`src/rtl/tm1637_pkg.sv`:
```
// Shared constants, state encoding and BCD-to-segment table for the TM1637 display scheduler.
package tm1637_pkg;

  localparam logic [7:0] ADDR_CMD_BASE = 8'hC0;
  localparam logic [7:0] SEG_BLANK     = 8'h00;
  localparam int         COLON_BIT     = 7;
  localparam int         COLON_IDX     = 1;

  typedef enum logic [2:0] {
    ST_IDLE  = 3'd0,
    ST_LATCH = 3'd1,
    ST_AW    = 3'd2,
    ST_AP    = 3'd3,
    ST_AK    = 3'd4,
    ST_DW    = 3'd5,
    ST_DP    = 3'd6,
    ST_DK    = 3'd7
  } state_e;

  // Segment order gfedcba, digits 0..9.
  localparam logic [7:0] SEG_TABLE [10] = '{
    8'h3F, 8'h06, 8'h5B, 8'h4F, 8'h66, 8'h6D, 8'h7D, 8'h07, 8'h7F, 8'h6F
  };

  function automatic logic [7:0] bcd_to_seg(input logic [3:0] bcd);
    logic [7:0] seg;
    if (bcd <= 4'd9) begin
      seg = SEG_TABLE[bcd];
    end else begin
      seg = SEG_BLANK;
    end
    return seg;
  endfunction

endpackage

```
`src/rtl/tm1637_seg_decode.sv`:
```
// One display position: 4-bit BCD nibble to gfedcba segment byte; non-decimal nibbles blank.
module tm1637_seg_decode
  import tm1637_pkg::*;
(
  input  logic [3:0] bcd,
  output logic [7:0] seg
);

  assign seg = bcd_to_seg(bcd);

endmodule

```
`src/rtl/tm1637_display_scheduler.sv`:
```
// Refreshes all TM1637 positions through the control core's byte handshake, arbitrating between
// BCD time and held raw-segment messages. Optional colon blink: define TM_COLON_BLINK_EN.
module tm1637_display_scheduler
  import tm1637_pkg::*;
#(
  parameter int DIGITS          = 4,
  parameter int REFRESH_DIV     = 1000000,
  parameter int MSG_HOLD_FRAMES = 8,
  parameter int BLINK_FRAMES    = 2
) (
  input  logic                clk,
  input  logic                reset,
  input  logic [4*DIGITS-1:0] time_digits,
  input  logic                time_colon,
  input  logic                msg_valid,
  input  logic [8*DIGITS-1:0] msg_segs,
  output logic                msg_busy,
  input  logic                ready_data,
  output logic                data_valid,
  output logic [7:0]          data,
  output logic                frame_done
);

  localparam int IDXW  = (DIGITS > 1) ? $clog2(DIGITS) : 1;
  localparam int CNTW  = (REFRESH_DIV > 1) ? $clog2(REFRESH_DIV) : 1;
  localparam int HOLDW = $clog2(MSG_HOLD_FRAMES + 1);
  localparam int FW    = 8 * DIGITS;
  localparam logic [IDXW-1:0]  LAST_IDX  = IDXW'(DIGITS - 1);
  localparam logic [CNTW-1:0]  CNT_LAST  = CNTW'(REFRESH_DIV - 1);
  localparam logic [HOLDW-1:0] HOLD_INIT = HOLDW'(MSG_HOLD_FRAMES);

  if (DIGITS < 1 || DIGITS > 6) begin : g_bad_digits
    $error("DIGITS must be within 1..6 (TM1637 grid limit)");
  end
  if (BLINK_FRAMES < 1 || MSG_HOLD_FRAMES < 1) begin : g_bad_frames
    $error("BLINK_FRAMES and MSG_HOLD_FRAMES must be at least 1");
  end

  state_e           state_q, state_d;
  logic [IDXW-1:0]  idx_q, idx_d;
  logic [CNTW-1:0]  cnt_q, cnt_d;
  logic             tick_q, tick_d;
  logic             pend_q, pend_d;
  logic [FW-1:0]    pend_buf_q, pend_buf_d;
  logic [FW-1:0]    frame_q, frame_d;
  logic             frame_msg_q, frame_msg_d;
  logic [HOLDW-1:0] hold_q, hold_d;
  logic             busy_q, busy_d;
  logic             dv_q, dv_d;
  logic [7:0]       data_q, data_d;
  logic             fd_q, fd_d;

  logic [FW-1:0]    time_seg_s, colon_mask_s, time_frame_s;
  logic             colon_on_s;
  logic             wrap_s;
  logic [2:0]       addr_idx_s;

  assign wrap_s     = (cnt_q == CNT_LAST);
  assign addr_idx_s = 3'(idx_q);

  for (genvar g = 0; g < DIGITS; g++) begin : g_dec
    tm1637_seg_decode u_dec (
      .bcd (time_digits[4*g +: 4]),
      .seg (time_seg_s[8*g +: 8])
    );
  end

  if (DIGITS > COLON_IDX) begin : g_colon
    always_comb begin
      colon_mask_s = '0;
      colon_mask_s[8*COLON_IDX + COLON_BIT] = colon_on_s;
    end
  end else begin : g_no_colon
    assign colon_mask_s = '0;
  end

  assign time_frame_s = time_seg_s | colon_mask_s;

`ifdef TM_COLON_BLINK_EN
  localparam int BLNW = (BLINK_FRAMES > 1) ? $clog2(BLINK_FRAMES) : 1;
  localparam logic [BLNW-1:0] BLINK_LAST = BLNW'(BLINK_FRAMES - 1);

  logic            phase_q, phase_d;
  logic [BLNW-1:0] blink_cnt_q, blink_cnt_d;
  logic            frame_colon_q, frame_colon_d;

  assign colon_on_s = time_colon & phase_q;

  // Phase advances only on completed time frames that actually requested the colon.
  always_comb begin
    phase_d       = phase_q;
    blink_cnt_d   = blink_cnt_q;
    frame_colon_d = frame_colon_q;
    if (state_q == ST_LATCH) begin
      frame_colon_d = time_colon;
    end else begin
      frame_colon_d = frame_colon_q;
    end
    if (fd_d && !frame_msg_q && frame_colon_q) begin
      if (blink_cnt_q == BLINK_LAST) begin
        blink_cnt_d = '0;
        phase_d     = ~phase_q;
      end else begin
        blink_cnt_d = blink_cnt_q + BLNW'(1);
      end
    end else begin
      blink_cnt_d = blink_cnt_q;
    end
  end

  always_ff @(posedge clk) begin
    if (reset) begin
      phase_q       <= 1'b1;
      blink_cnt_q   <= '0;
      frame_colon_q <= 1'b0;
    end else begin
      phase_q       <= phase_d;
      blink_cnt_q   <= blink_cnt_d;
      frame_colon_q <= frame_colon_d;
    end
  end
`else
  assign colon_on_s = time_colon;
`endif

  always_comb begin
    state_d     = state_q;
    idx_d       = idx_q;
    frame_d     = frame_q;
    frame_msg_d = frame_msg_q;
    hold_d      = hold_q;
    busy_d      = busy_q;
    data_d      = data_q;
    dv_d        = 1'b0;
    fd_d        = 1'b0;
    cnt_d       = wrap_s ? '0 : cnt_q + CNTW'(1);
    tick_d      = tick_q | wrap_s;
    if (msg_valid) begin
      pend_d     = 1'b1;
      pend_buf_d = msg_segs;
    end else begin
      pend_d     = pend_q;
      pend_buf_d = pend_buf_q;
    end

    case (state_q)
      ST_IDLE: begin
        if (tick_q || pend_q) begin
          state_d = ST_LATCH;
        end else begin
          state_d = ST_IDLE;
        end
      end
      ST_LATCH: begin
        idx_d   = '0;
        tick_d  = wrap_s;
        state_d = ST_AW;
        if (pend_q) begin
          frame_d     = pend_buf_q;
          frame_msg_d = 1'b1;
          hold_d      = HOLD_INIT;
          busy_d      = 1'b1;
          pend_d      = msg_valid;
        end else if (hold_q != '0) begin
          // frame_q still holds the message snapshot; replay it.
          frame_msg_d = 1'b1;
        end else begin
          frame_d     = time_frame_s;
          frame_msg_d = 1'b0;
        end
      end
      ST_AW: begin
        if (ready_data) begin
          state_d = ST_AP;
          dv_d    = 1'b1;
          data_d  = ADDR_CMD_BASE | {5'b00000, addr_idx_s};
        end else begin
          state_d = ST_AW;
        end
      end
      ST_AP: state_d = ST_AK;
      ST_AK: begin
        if (!ready_data) begin
          state_d = ST_DW;
        end else begin
          state_d = ST_AK;
        end
      end
      ST_DW: begin
        if (ready_data) begin
          state_d = ST_DP;
          dv_d    = 1'b1;
          data_d  = frame_q[8*idx_q +: 8];
        end else begin
          state_d = ST_DW;
        end
      end
      ST_DP: state_d = ST_DK;
      ST_DK: begin
        if (!ready_data) begin
          if (idx_q == LAST_IDX) begin
            state_d = ST_IDLE;
            fd_d    = 1'b1;
            if (frame_msg_q && (hold_q != '0)) begin
              hold_d = hold_q - HOLDW'(1);
              busy_d = (hold_q != HOLDW'(1));
            end else begin
              hold_d = hold_q;
            end
          end else begin
            idx_d   = idx_q + IDXW'(1);
            state_d = ST_AW;
          end
        end else begin
          state_d = ST_DK;
        end
      end
      default: state_d = ST_IDLE;
    endcase
  end

  always_ff @(posedge clk) begin
    if (reset) begin
      state_q     <= ST_IDLE;
      idx_q       <= '0;
      cnt_q       <= '0;
      tick_q      <= 1'b1;
      pend_q      <= 1'b0;
      pend_buf_q  <= '0;
      frame_q     <= '0;
      frame_msg_q <= 1'b0;
      hold_q      <= '0;
      busy_q      <= 1'b0;
      dv_q        <= 1'b0;
      data_q      <= 8'h00;
      fd_q        <= 1'b0;
    end else begin
      state_q     <= state_d;
      idx_q       <= idx_d;
      cnt_q       <= cnt_d;
      tick_q      <= tick_d;
      pend_q      <= pend_d;
      pend_buf_q  <= pend_buf_d;
      frame_q     <= frame_d;
      frame_msg_q <= frame_msg_d;
      hold_q      <= hold_d;
      busy_q      <= busy_d;
      dv_q        <= dv_d;
      data_q      <= data_d;
      fd_q        <= fd_d;
    end
  end

  assign msg_busy   = busy_q;
  assign data_valid = dv_q;
  assign data       = data_q;
  assign frame_done = fd_q;

endmodule

```
`config.mk`:
```
export PLATFORM = asap7
export DESIGN_NAME = tm1637_display_scheduler
export DESIGN_NICKNAME = d
export VERILOG_FILES = /design/src/rtl/tm1637_pkg.sv /design/src/rtl/tm1637_seg_decode.sv /design/src/rtl/tm1637_display_scheduler.sv
export SDC_FILE = /design/constraint.sdc
export NUM_CORES = 1
export LEC_CHECK = 0
export BUFFER_PORTS_ARGS = -buffer_cell BUFx2_ASAP7_75t_R
export CORE_UTILIZATION = 25
export CORNER = BC
export CTS_CLUSTER_SIZE = 12
export DETAILED_ROUTE_END_ITERATION = 16
export MAX_ROUTING_LAYER = M5
export PLACE_DENSITY = 0.47
export SYNTH_ARGS = -nofsm -noshare
export SYNTH_HDL_FRONTEND = slang
export SYNTH_HIERARCHICAL = 1
export SYNTH_MINIMUM_KEEP_SIZE = 0
export SYNTH_SLANG_ARGS = --single-unit
export TNS_END_PERCENT = 100
```
`constraint.sdc`:
```
# times in ps, capacitances in fF
create_clock -name clk -period 280 [get_ports clk]
set_input_delay 42 -clock clk [delete_from_list [all_inputs] [get_ports clk]]
set_output_delay 42 -clock clk [all_outputs]
set_load 3 [all_outputs]
```
==> results of run 1 <==
critical path: cells and delay by family (launching register included):
kind | cells | cell delay, ps
xor+xnor | 1 | 26
simple gates | 4 | 145
flops | 1 | 51
state kept, by name, indices dropped and copies added (netlist names):
signal and flops:
frame_msg_q 1, idx_q 2, cnt_q 20, state_q 3, frame_q 32, data_valid 1, msg_busy 1, pend_buf_q 32
tick_q 1, pend_q 1, hold_q 4, data 8, frame_done 1
kinds of logic (layout without fill, tap and decap cells):
logic type,count (synthesis),after routing,share of synthesized area (%)
AOI/OAI and AO/OA,203,203,29.5
xor gates and xnor gates,4,4,0.768
buffers and inverters,103,142,8.08
DFF,107,107,37.3
other,4,4,0.209
and+or+nand+nor,219,219,24.1
synth_stat cells, types with 5 or more instances:
library cell / count / area, um^2
AND3x2: 5 / 0.510
OA211x2: 88 / 10.3
OR2x2: 9 / 0.787
OAI21x1: 19 / 2.22
INVx1: 47 / 2.06
AND4x1: 6 / 0.612
OR4x2: 5 / 0.583
OR3x1: 14 / 1.22
NOR2x1: 11 / 0.962
BUFx6f: 9 / 1.31
AOI211x1: 35 / 6.12
NAND2x1: 103 / 9.01
AO21x1: 31 / 2.71
OA21x2: 19 / 1.94
AND3x1: 27 / 2.36
AOI21x1: 6 / 0.700
AND2x2: 21 / 1.84
DFFHQNx1: 107 / 31.2
BUFx2: 42 / 3.06
path summary, 6_finish.rpt:
path | startpoint | end | slack [ps] | cells after the start
worst max-delay path | cnt_q[0] | cnt_q[17] | 49 | 5
worst min-delay path | msg_segs[4] | pend_buf_q[4] | 6 | 2
worst max register to register | cnt_q[0] | cnt_q[17] | 49 | 5
worst min register to register | tick_q | tick_q | 36 | 1
stage by stage:
| stage | cells | util [%] | area [um^2] |
|---|---|---|---|
| floorplan | 640 | - | 83.5 |
| global placement | 797 | 26.9 | 88.8 |
| detailed placement | 797 | 26.9 | 88.8 |
| CTS | 813 | 27.5 | 90.8 |
| global route | 813 | 27.5 | 90.8 |
| finish | 813 | 27.5 | 90.8 |
final cells by class:
class,count,area share [%]
multi-input combinational,426,50.0
timing repair buffer,75,6.41
sequential,107,34.4
tap,134,4.30
clock buffer,11,1.57
tie,4,0.193
clock inverter,5,0.578
inverter,51,2.54
power groups by stage:
stage,sequential (mW),clock (mW),combinational (mW)
6_report,0.742,0.362,0.381
5_1_grt,0.748,0.387,0.406
4_1_cts,0.743,0.374,0.385
3_5_place_dp,0.766,0,0.385
3_3_place_gp,0.767,0,0.385
2_1_floorplan,0.751,0,0.346
per-layer routing:
layer / global-route usage [%] / up-vias / part of all wire (%)
M4: 1.68 / 45 / 5.0
M5: 1.27 / 0 / 2.9
M3: 9.07 / 169 / 45
M1: - / 2311 / -
M7: - / - / 0
M6: - / 0 / 0
M2: 12.3 / 2971 / 47
==> impl_metrics.json, run 1 <==
{
  "core_um2": 330,
  "setup_viol": 0,
  "avgRoutedWirePerCell_um": 2.04,
  "yosys_register_bits": 107,
  "die_x_um": 20.3,
  "grt_util_all_layers_pct": 6.46,
  "power.internal_mw": 1.02,
  "drc_errors": 0,
  "h-tree-depth": 3,
  "whs_ps": 5.67,
  "start_kind": "register",
  "clkLatencyLatePin_ps": 53,
  "fin_worst_skew_ps": 4.92,
  "avgSynthCellArea_um2": 0.131,
  "async_flop_share_pct": 0,
  "n_antenna_cell": 0,
  "io_pins": 64,
  "p_switching_mw": 0.467,
  "route.vias.total": 5496,
  "start_util_pct": 25.3,
  "yosysWarnings": 36,
  "end_kind": "register",
  "peakVddDrop_mv": 4.03,
  "syn_to_final_growth_pct": 8.67,
  "drive_above_1_share_pct": 37.6,
  "swShare_pct": 31.4,
  "total_power_mw": 1.49,
  "cts_resized": 0,
  "path_cells": "OR5x1, OR3x2, OR4x2, XOR2x2, AND2x4",
  "worst_pin_slew_ps": 162,
  "synth.distinct_cells": 35,
  "die_y_um": 20.3,
  "wl_m4_um": 83,
  "routedLengthm2_um": 784,
  "viasPerCell": 6.76,
  "final_cell_mix": "DFFHQNx1 (106), NAND2x1 (103), OA211x2 (88)",
  "maxSlewHeadroom_pct": 49.3,
  "setup_ws_ps": 48.6,
  "power_density_nw_per_um2": 16400,
  "hp-class": "primary input to register",
  "p_seq_share_pct": 50.0,
  "cts_root_buf": "BUFx4",
  "maxCapViolations": 0,
  "slew_viol_final": 0,
  "cts_buffer_depth": 2,
  "crit_required_ps": 324,
  "dp_hpwl_um": 1190,
  "synth_ff_type": "DFFHQNx1",
  "gr-total-overflow": 0,
  "syn-num-nets": 693,
  "fin_nets": 727,
  "fin_crit_sh_pct": 82.6,
  "rows": 67,
  "clock-sinks": 107,
  "seq_area_frac_synth_pct": 37.3,
  "wirelength_um": 1660,
  "dr.first_iter.drc_count": 117,
  "cts_made_buffers": 9,
  "final_common_cell": "DFFHQNx1",
  "netlist_area_um2": 83.5,
  "grt_max_degree": 63,
  "drtPass1Iterations": 4,
  "status": "finished, final reports clean",
  "hold_violations": 0,
  "arrival_ps": 275,
  "period_minus_slack_ps": 231,
  "p_leak_nw": 54.4,
  "max_freq_mhz": 4320,
  "slowest_delay_ps": 53,
  "tns_ps": 0,
  "io_buffers": 63,
  "path_class": "register to register",
  "cts_setup_buffers": 0,
  "dieArea_um2": 411,
  "tritoncts": "done",
  "hold_buffers": 0,
  "dp_slack_ps": 46.6,
  "p_clk_share_pct": 24.4,
  "grt_pass1_wl_um": 2600,
  "rsz0062_at_grt": "false",
  "n_fill_cell": 1532,
  "postSynthCellCount": 640,
  "p_comb_share_pct": 25.7,
  "multi_input_area_um2": 45.4,
  "first_global_vias": 5114,
  "m3_length_um": 742,
  "ant_nets": 0,
  "crit_slowest_cell": "OR5x1",
  "seq_area_um2": 31.2,
  "routabilityCongestion": 0.573,
  "cp_max_fo": 11,
  "clk_pin_slew_worst_paths_ps": 27
}
Note: power is estimated with default switching activity, not from simulation.
==> run 2, diff against run 1 <==
- PLACE_DENSITY: 0.47 -> 0.49
- clock period: 280 -> 209 ps (I/O delays scaled with it)
==> run 2 against run 1 <==
Count of clock-buffer cells in the layout rose by 3; sequential share of layout area fell by 1.9 points; global-route usage rose by 0.21 points; combinational power rose by 44%; cell area rose by 6.0%; wire length rose by 2.8%; worst setup slack got worse by 40 ps; worst hold slack improved by 1.2 ps; critical path depth did not move; critical path type unchanged; largest cell class unchanged; largest power group unchanged.
==> impl_metrics.json, run 2 (synthesis results as in run 1) <==
{
  "grt_pass1_wl_um": 2700,
  "r2r_start": "cnt_q[1]",
  "core_um2": 330,
  "clk_pin_slew_worst_paths_ps": 27,
  "clock-sinks": 107,
  "path_class": "register to register",
  "die_y_um": 20.3,
  "dp_slack_ps": 5.91,
  "final_common_cell": "DFFHQNx1",
  "first_global_vias": 5437,
  "route.vias.total": 5721,
  "cts_buffer_depth": 2,
  "whs_path_depth": 3,
  "top_regs": "frame_q x32, pend_buf_q x32, cnt_q x20",
  "placed_area_um2": 91.0,
  "max_freq_mhz": 4990,
  "io_pins": 64,
  "stdcell_area_um2": 96.2,
  "rows": 67,
  "p_leak_nw": 60.0,
  "io_buffers": 63,
  "fin_crit_sh_pct": 95.9,
  "h-tree-depth": 3,
  "routabilityCongestion": 0.607,
  "dr.first_iter.drc_count": 113,
  "cts_root_buf": "BUFx4",
  "period_minus_slack_ps": 200,
  "setup_viol": 0,
  "fin_nets": 779,
  "power_density_nw_per_um2": 22700,
  "tns_ps": 0,
  "dp_hpwl_um": 1250,
  "setup_ws_ps": 8.66,
  "reg2reg_to": "cnt_q[17]",
  "fin_worst_skew_ps": 5.28,
  "rsz0062_at_grt": "false",
  "crit_required_ps": 252,
  "gr-total-overflow": 0,
  "maxCapViolations": 0,
  "cp_max_fo": 11,
  "syn_to_final_growth_pct": 15.2,
  "worst_pin_slew_ps": 107,
  "seq_area_um2": 31.2,
  "hp-class": "primary input to register",
  "start_kind": "register",
  "ant_nets": 0,
  "start_util_pct": 25.3,
  "multi_input_area_um2": 45.5,
  "wirelength_um": 1710,
  "viasPerCell": 6.61,
  "drtPass1Iterations": 4,
  "rrSetupSlack_ps": 9,
  "slowest_delay_ps": 41,
  "drc_errors": 0,
  "n_fill_cell": 1546,
  "peakVddDrop_mv": 4.40,
  "clkLatencyLatePin_ps": 53,
  "slew_viol_final": 0,
  "tritoncts": "done",
  "min_to": "pend_buf_q[20]",
  "die_x_um": 20.3,
  "path_cells": "OR5x1, OR3x2, OR4x2, XOR2x2, AND2x4",
  "maxSlewHeadroom_pct": 66.4,
  "avgRoutedWirePerCell_um": 1.97,
  "grt_util_all_layers_pct": 6.66,
  "arrival_ps": 244,
  "grt_max_degree": 60,
  "dieArea_um2": 411,
  "end_kind": "register",
  "cts_resized": 0,
  "worstRegToRegCells": 5,
  "crit_slowest_cell": "DFFHQNx1",
  "drive_above_1_share_pct": 42.0,
  "hold_violations": 0,
  "status": "finished, final reports clean",
  "final_cell_mix": "DFFHQNx1 (106), NAND2x1 (103), BUFx2 (95)",
  "hp-start": "msg_segs[20]",
  "cts_made_buffers": 9,
  "n_antenna_cell": 0
}
-- run 2: cell types whose count changed in the layout (fill, tap and decap cells not counted) --
cell	delta
INVx6	-1
OA21x2	+1
BUFx24	+3
INVx5	-4
BUFx2	+31
INVx3	+2
BUFx6f	+2
BUFx3	+16
BUFx12	+2
-- run 2: worst max-delay path, delay by kind of cell (launching register included) --
family	cells	cell delay, ps
and+or+nand+nor	4	124
xor gates and xnor gates	1	25
DFF	1	41
-- run 2: layout make-up --
type / count / share of cell area, %
Multi-Input combinational cell: 427 / 47.3
Sequential cell: 107 / 32.4
Timing Repair Buffer: 126 / 10.7
Tap cell: 134 / 4.06
Clock buffer: 14 / 2.80
Inverter: 51 / 2.39
Tie cell: 4 / 0.182
Clock inverter: 2 / 0.151
-- run 2: metrics by stage --
| step | utilization [%] | power (mW) | std cells | hold WS [ps] |
|---|---|---|---|---|
| global route | 29.1 | 2.25 | 865 | 3.64 |
| CTS | 29.1 | 2.20 | 865 | 4.55 |
| finish | 29.1 | 2.18 | 865 | 6.87 |
| global placement | 27.6 | 1.56 | 816 | 35.6 |
| floorplan | - | 1.47 | 640 | 33.8 |
| detailed placement | 27.6 | 1.56 | 816 | 35.5 |
-- run 2: what timing repair did --
item | in CTS | in global routing
setup endpoints to repair | 10 | 0
hold endpoints to repair | 32 | 0
hold buffers | 32 | 0
setup buffers | 0 | 0
-- run 2: power by group --
group          total (mW)  switching [mW]  internal [mW]
registers           0.995          0.0764          0.919
logic               0.549           0.270          0.278
clock network       0.637           0.274          0.363
-- run 2: worst max-delay path by stage --
stage	start	slack [ps]	to	depth (start not counted)
global placement	state_q[2]	6	frame_q[13]	5
finish	cnt_q[1]	9	cnt_q[17]	5
detailed placement	state_q[2]	6	frame_q[20]	5
floorplan	cnt_q[1]	-14	cnt_q[17]	7
CTS	cnt_q[1]	9	cnt_q[17]	5
global route	cnt_q[4]	3	cnt_q[17]	5
-- run 2: per-layer routing --
metal	global-route usage, %	routed length [um]	vias up
M4	1.41	64	52
M7	-	0	-
M6	-	0	0
M5	1.66	63	0
M3	9.55	780	146
M1	-	-	2417
M2	12.4	800	3106
==> run 3, diff against run 2 <==
- CORE_UTILIZATION: 25 -> 54
- PLACE_DENSITY: 0.49 -> 0.83
==> run 3 against run 2 <==
Worst setup slack improved by 2.8 ps; sequential share of layout area increased by 0.94 points; utilization increased by 33 points; clock skew decreased by 1.3 ps; die area decreased by 49%; non-clock buffer count decreased by 4; sequential power about the same; highest routed layer unchanged.
==> impl_metrics.json, run 3 (synthesis results as in run 1) <==
{
  "status": "finished, final reports clean",
  "routedLengthm2_um": 574,
  "drc_errors": 0,
  "stdcell_area_um2": 93.5,
  "grt_pass1_wl_um": 2490,
  "total_power_mw": 2.02,
  "io_pins": 64,
  "fin_nets": 775,
  "fin_crit_sh_pct": 94.5,
  "start_kind": "register",
  "top_regs": "frame_q x32, pend_buf_q x32, cnt_q x20",
  "wl_m4_um": 114,
  "dr.first_iter.drc_count": 90,
  "crit_required_ps": 252,
  "routabilityCongestion": 0.600,
  "cts_buffer_depth": 2,
  "die_y_um": 14.4,
  "r2r_start": "cnt_q[4]",
  "setup_viol": 0,
  "first_global_vias": 5569,
  "route.vias.total": 5889,
  "maxSlewHeadroom_pct": 68.2,
  "startpoint": "cnt_q[4]",
  "dp_hpwl_um": 1100,
  "cts_root_buf": "BUFx4",
  "final_cell_mix": "DFFHQNx1 (106), NAND2x1 (103), BUFx2 (96)",
  "period_minus_slack_ps": 198,
  "drive_above_1_share_pct": 41.6,
  "start_util_pct": 55.6,
  "hold_violations": 0,
  "rsz0062_at_grt": "false",
  "rows": 45,
  "wirelength_um": 1500,
  "avgRoutedWirePerCell_um": 1.84,
  "clkLatencyLatePin_ps": 50,
  "placed_area_um2": 89.2,
  "m3_length_um": 763,
  "hp-class": "primary input to register",
  "arrival_ps": 240,
  "die_x_um": 14.4,
  "cp_max_fo": 6,
  "final_common_cell": "DFFHQNx1",
  "clk_pin_slew_worst_paths_ps": 23,
  "fin_worst_skew_ps": 4.02,
  "worst_pin_slew_ps": 102,
  "tns_ps": 0,
  "core_um2": 150,
  "tritoncts": "done",
  "cts_setup_buffers": 0,
  "drtPass1Iterations": 3,
  "max_freq_mhz": 5060,
  "h-tree-depth": 3,
  "syn_to_final_growth_pct": 12.0,
  "hp-start": "msg_valid",
  "slew_viol_final": 0,
  "dieArea_um2": 208,
  "path_class": "register to register",
  "peakVddDrop_mv": 6.25,
  "whs_ps": 8.49,
  "p_leak_nw": 58.3,
  "gr-total-overflow": 0,
  "n_fill_cell": 717,
  "clock-sinks": 107,
  "grt_util_all_layers_pct": 11.6,
  "ant_nets": 0,
  "cts_made_buffers": 9,
  "viasPerCell": 7.22,
  "n_antenna_cell": 0,
  "grt_max_degree": 55,
  "power_density_nw_per_um2": 21600,
  "end_kind": "register",
  "maxCapViolations": 0,
  "io_buffers": 63
}
## run 3: changes by cell type in the layout (fill, tap and decap cells not counted)
cell,before,now
BUFx12,2,1
BUFx2,95,96
INVx5,0,1
BUFx3,25,19
BUFx24,4,1
BUFx4f,0,1
INVx3,2,1
BUFx6f,5,8
## run 3: final timing paths
path	cells after the start	endpoint	slack [ps]
max	6	cnt_q[10]	11
min	3	pend_q	8
max reg2reg	6	cnt_q[10]	11
min reg2reg	1	tick_q	36
## run 3: power breakdown
part           internal (mW)  switching (mW)  leakage (nW)
logic                  0.274           0.270          39.3
clock network          0.223           0.257          1.63
registers              0.919          0.0750          17.4
total                   1.42           0.602          58.3
## run 3: cell type report
cell class	instances	area (um^2)	area share [%]
clock buffer	13	1.78	1.90
sequential	107	31.2	33.4
tie	4	0.175	0.187
tap	90	2.62	2.81
clock inverter	2	0.175	0.187
timing repair buffer	122	9.75	10.4
inverter	51	2.30	2.46
multi-input combinational	427	45.5	48.7
## run 3: per-layer routing
layer	share of wire [%]	global-route usage [%]	vias up
M1	-	-	2408
M2	38	19.6	3171
M3	51	18.5	267
M4	7.6	1.85	43
M5	3.2	3.22	0
M6	0	-	0
M7	0	-	-
## run 3: repair_timing
item | 4_1_cts | 5_1_grt
hold endpoints to repair | 32 | 0
setup endpoints to repair | 0 | 31
resized for setup | 0 | 0
hold buffers | 32 | 0
## run 3: through the flow
step / util [%] / setup WS [ps] / cells
CTS: 62.2 / 2.71 / 815
finish: 62.3 / 11.4 / 816
global route: 62.3 / 4.76 / 816
global placement: 59.3 / 9.98 / 768
detailed placement: 59.3 / 8.80 / 768
floorplan: - / -13.9 / 640
## run 3: critical path, cell delays in order, from the launching register on
cell and delay (ps):
DFFHQNx1 42, OR5x1 37, BUFx3 20, OR4x2 37
OR3x1 26, NAND2x1 9, AND3x1 18
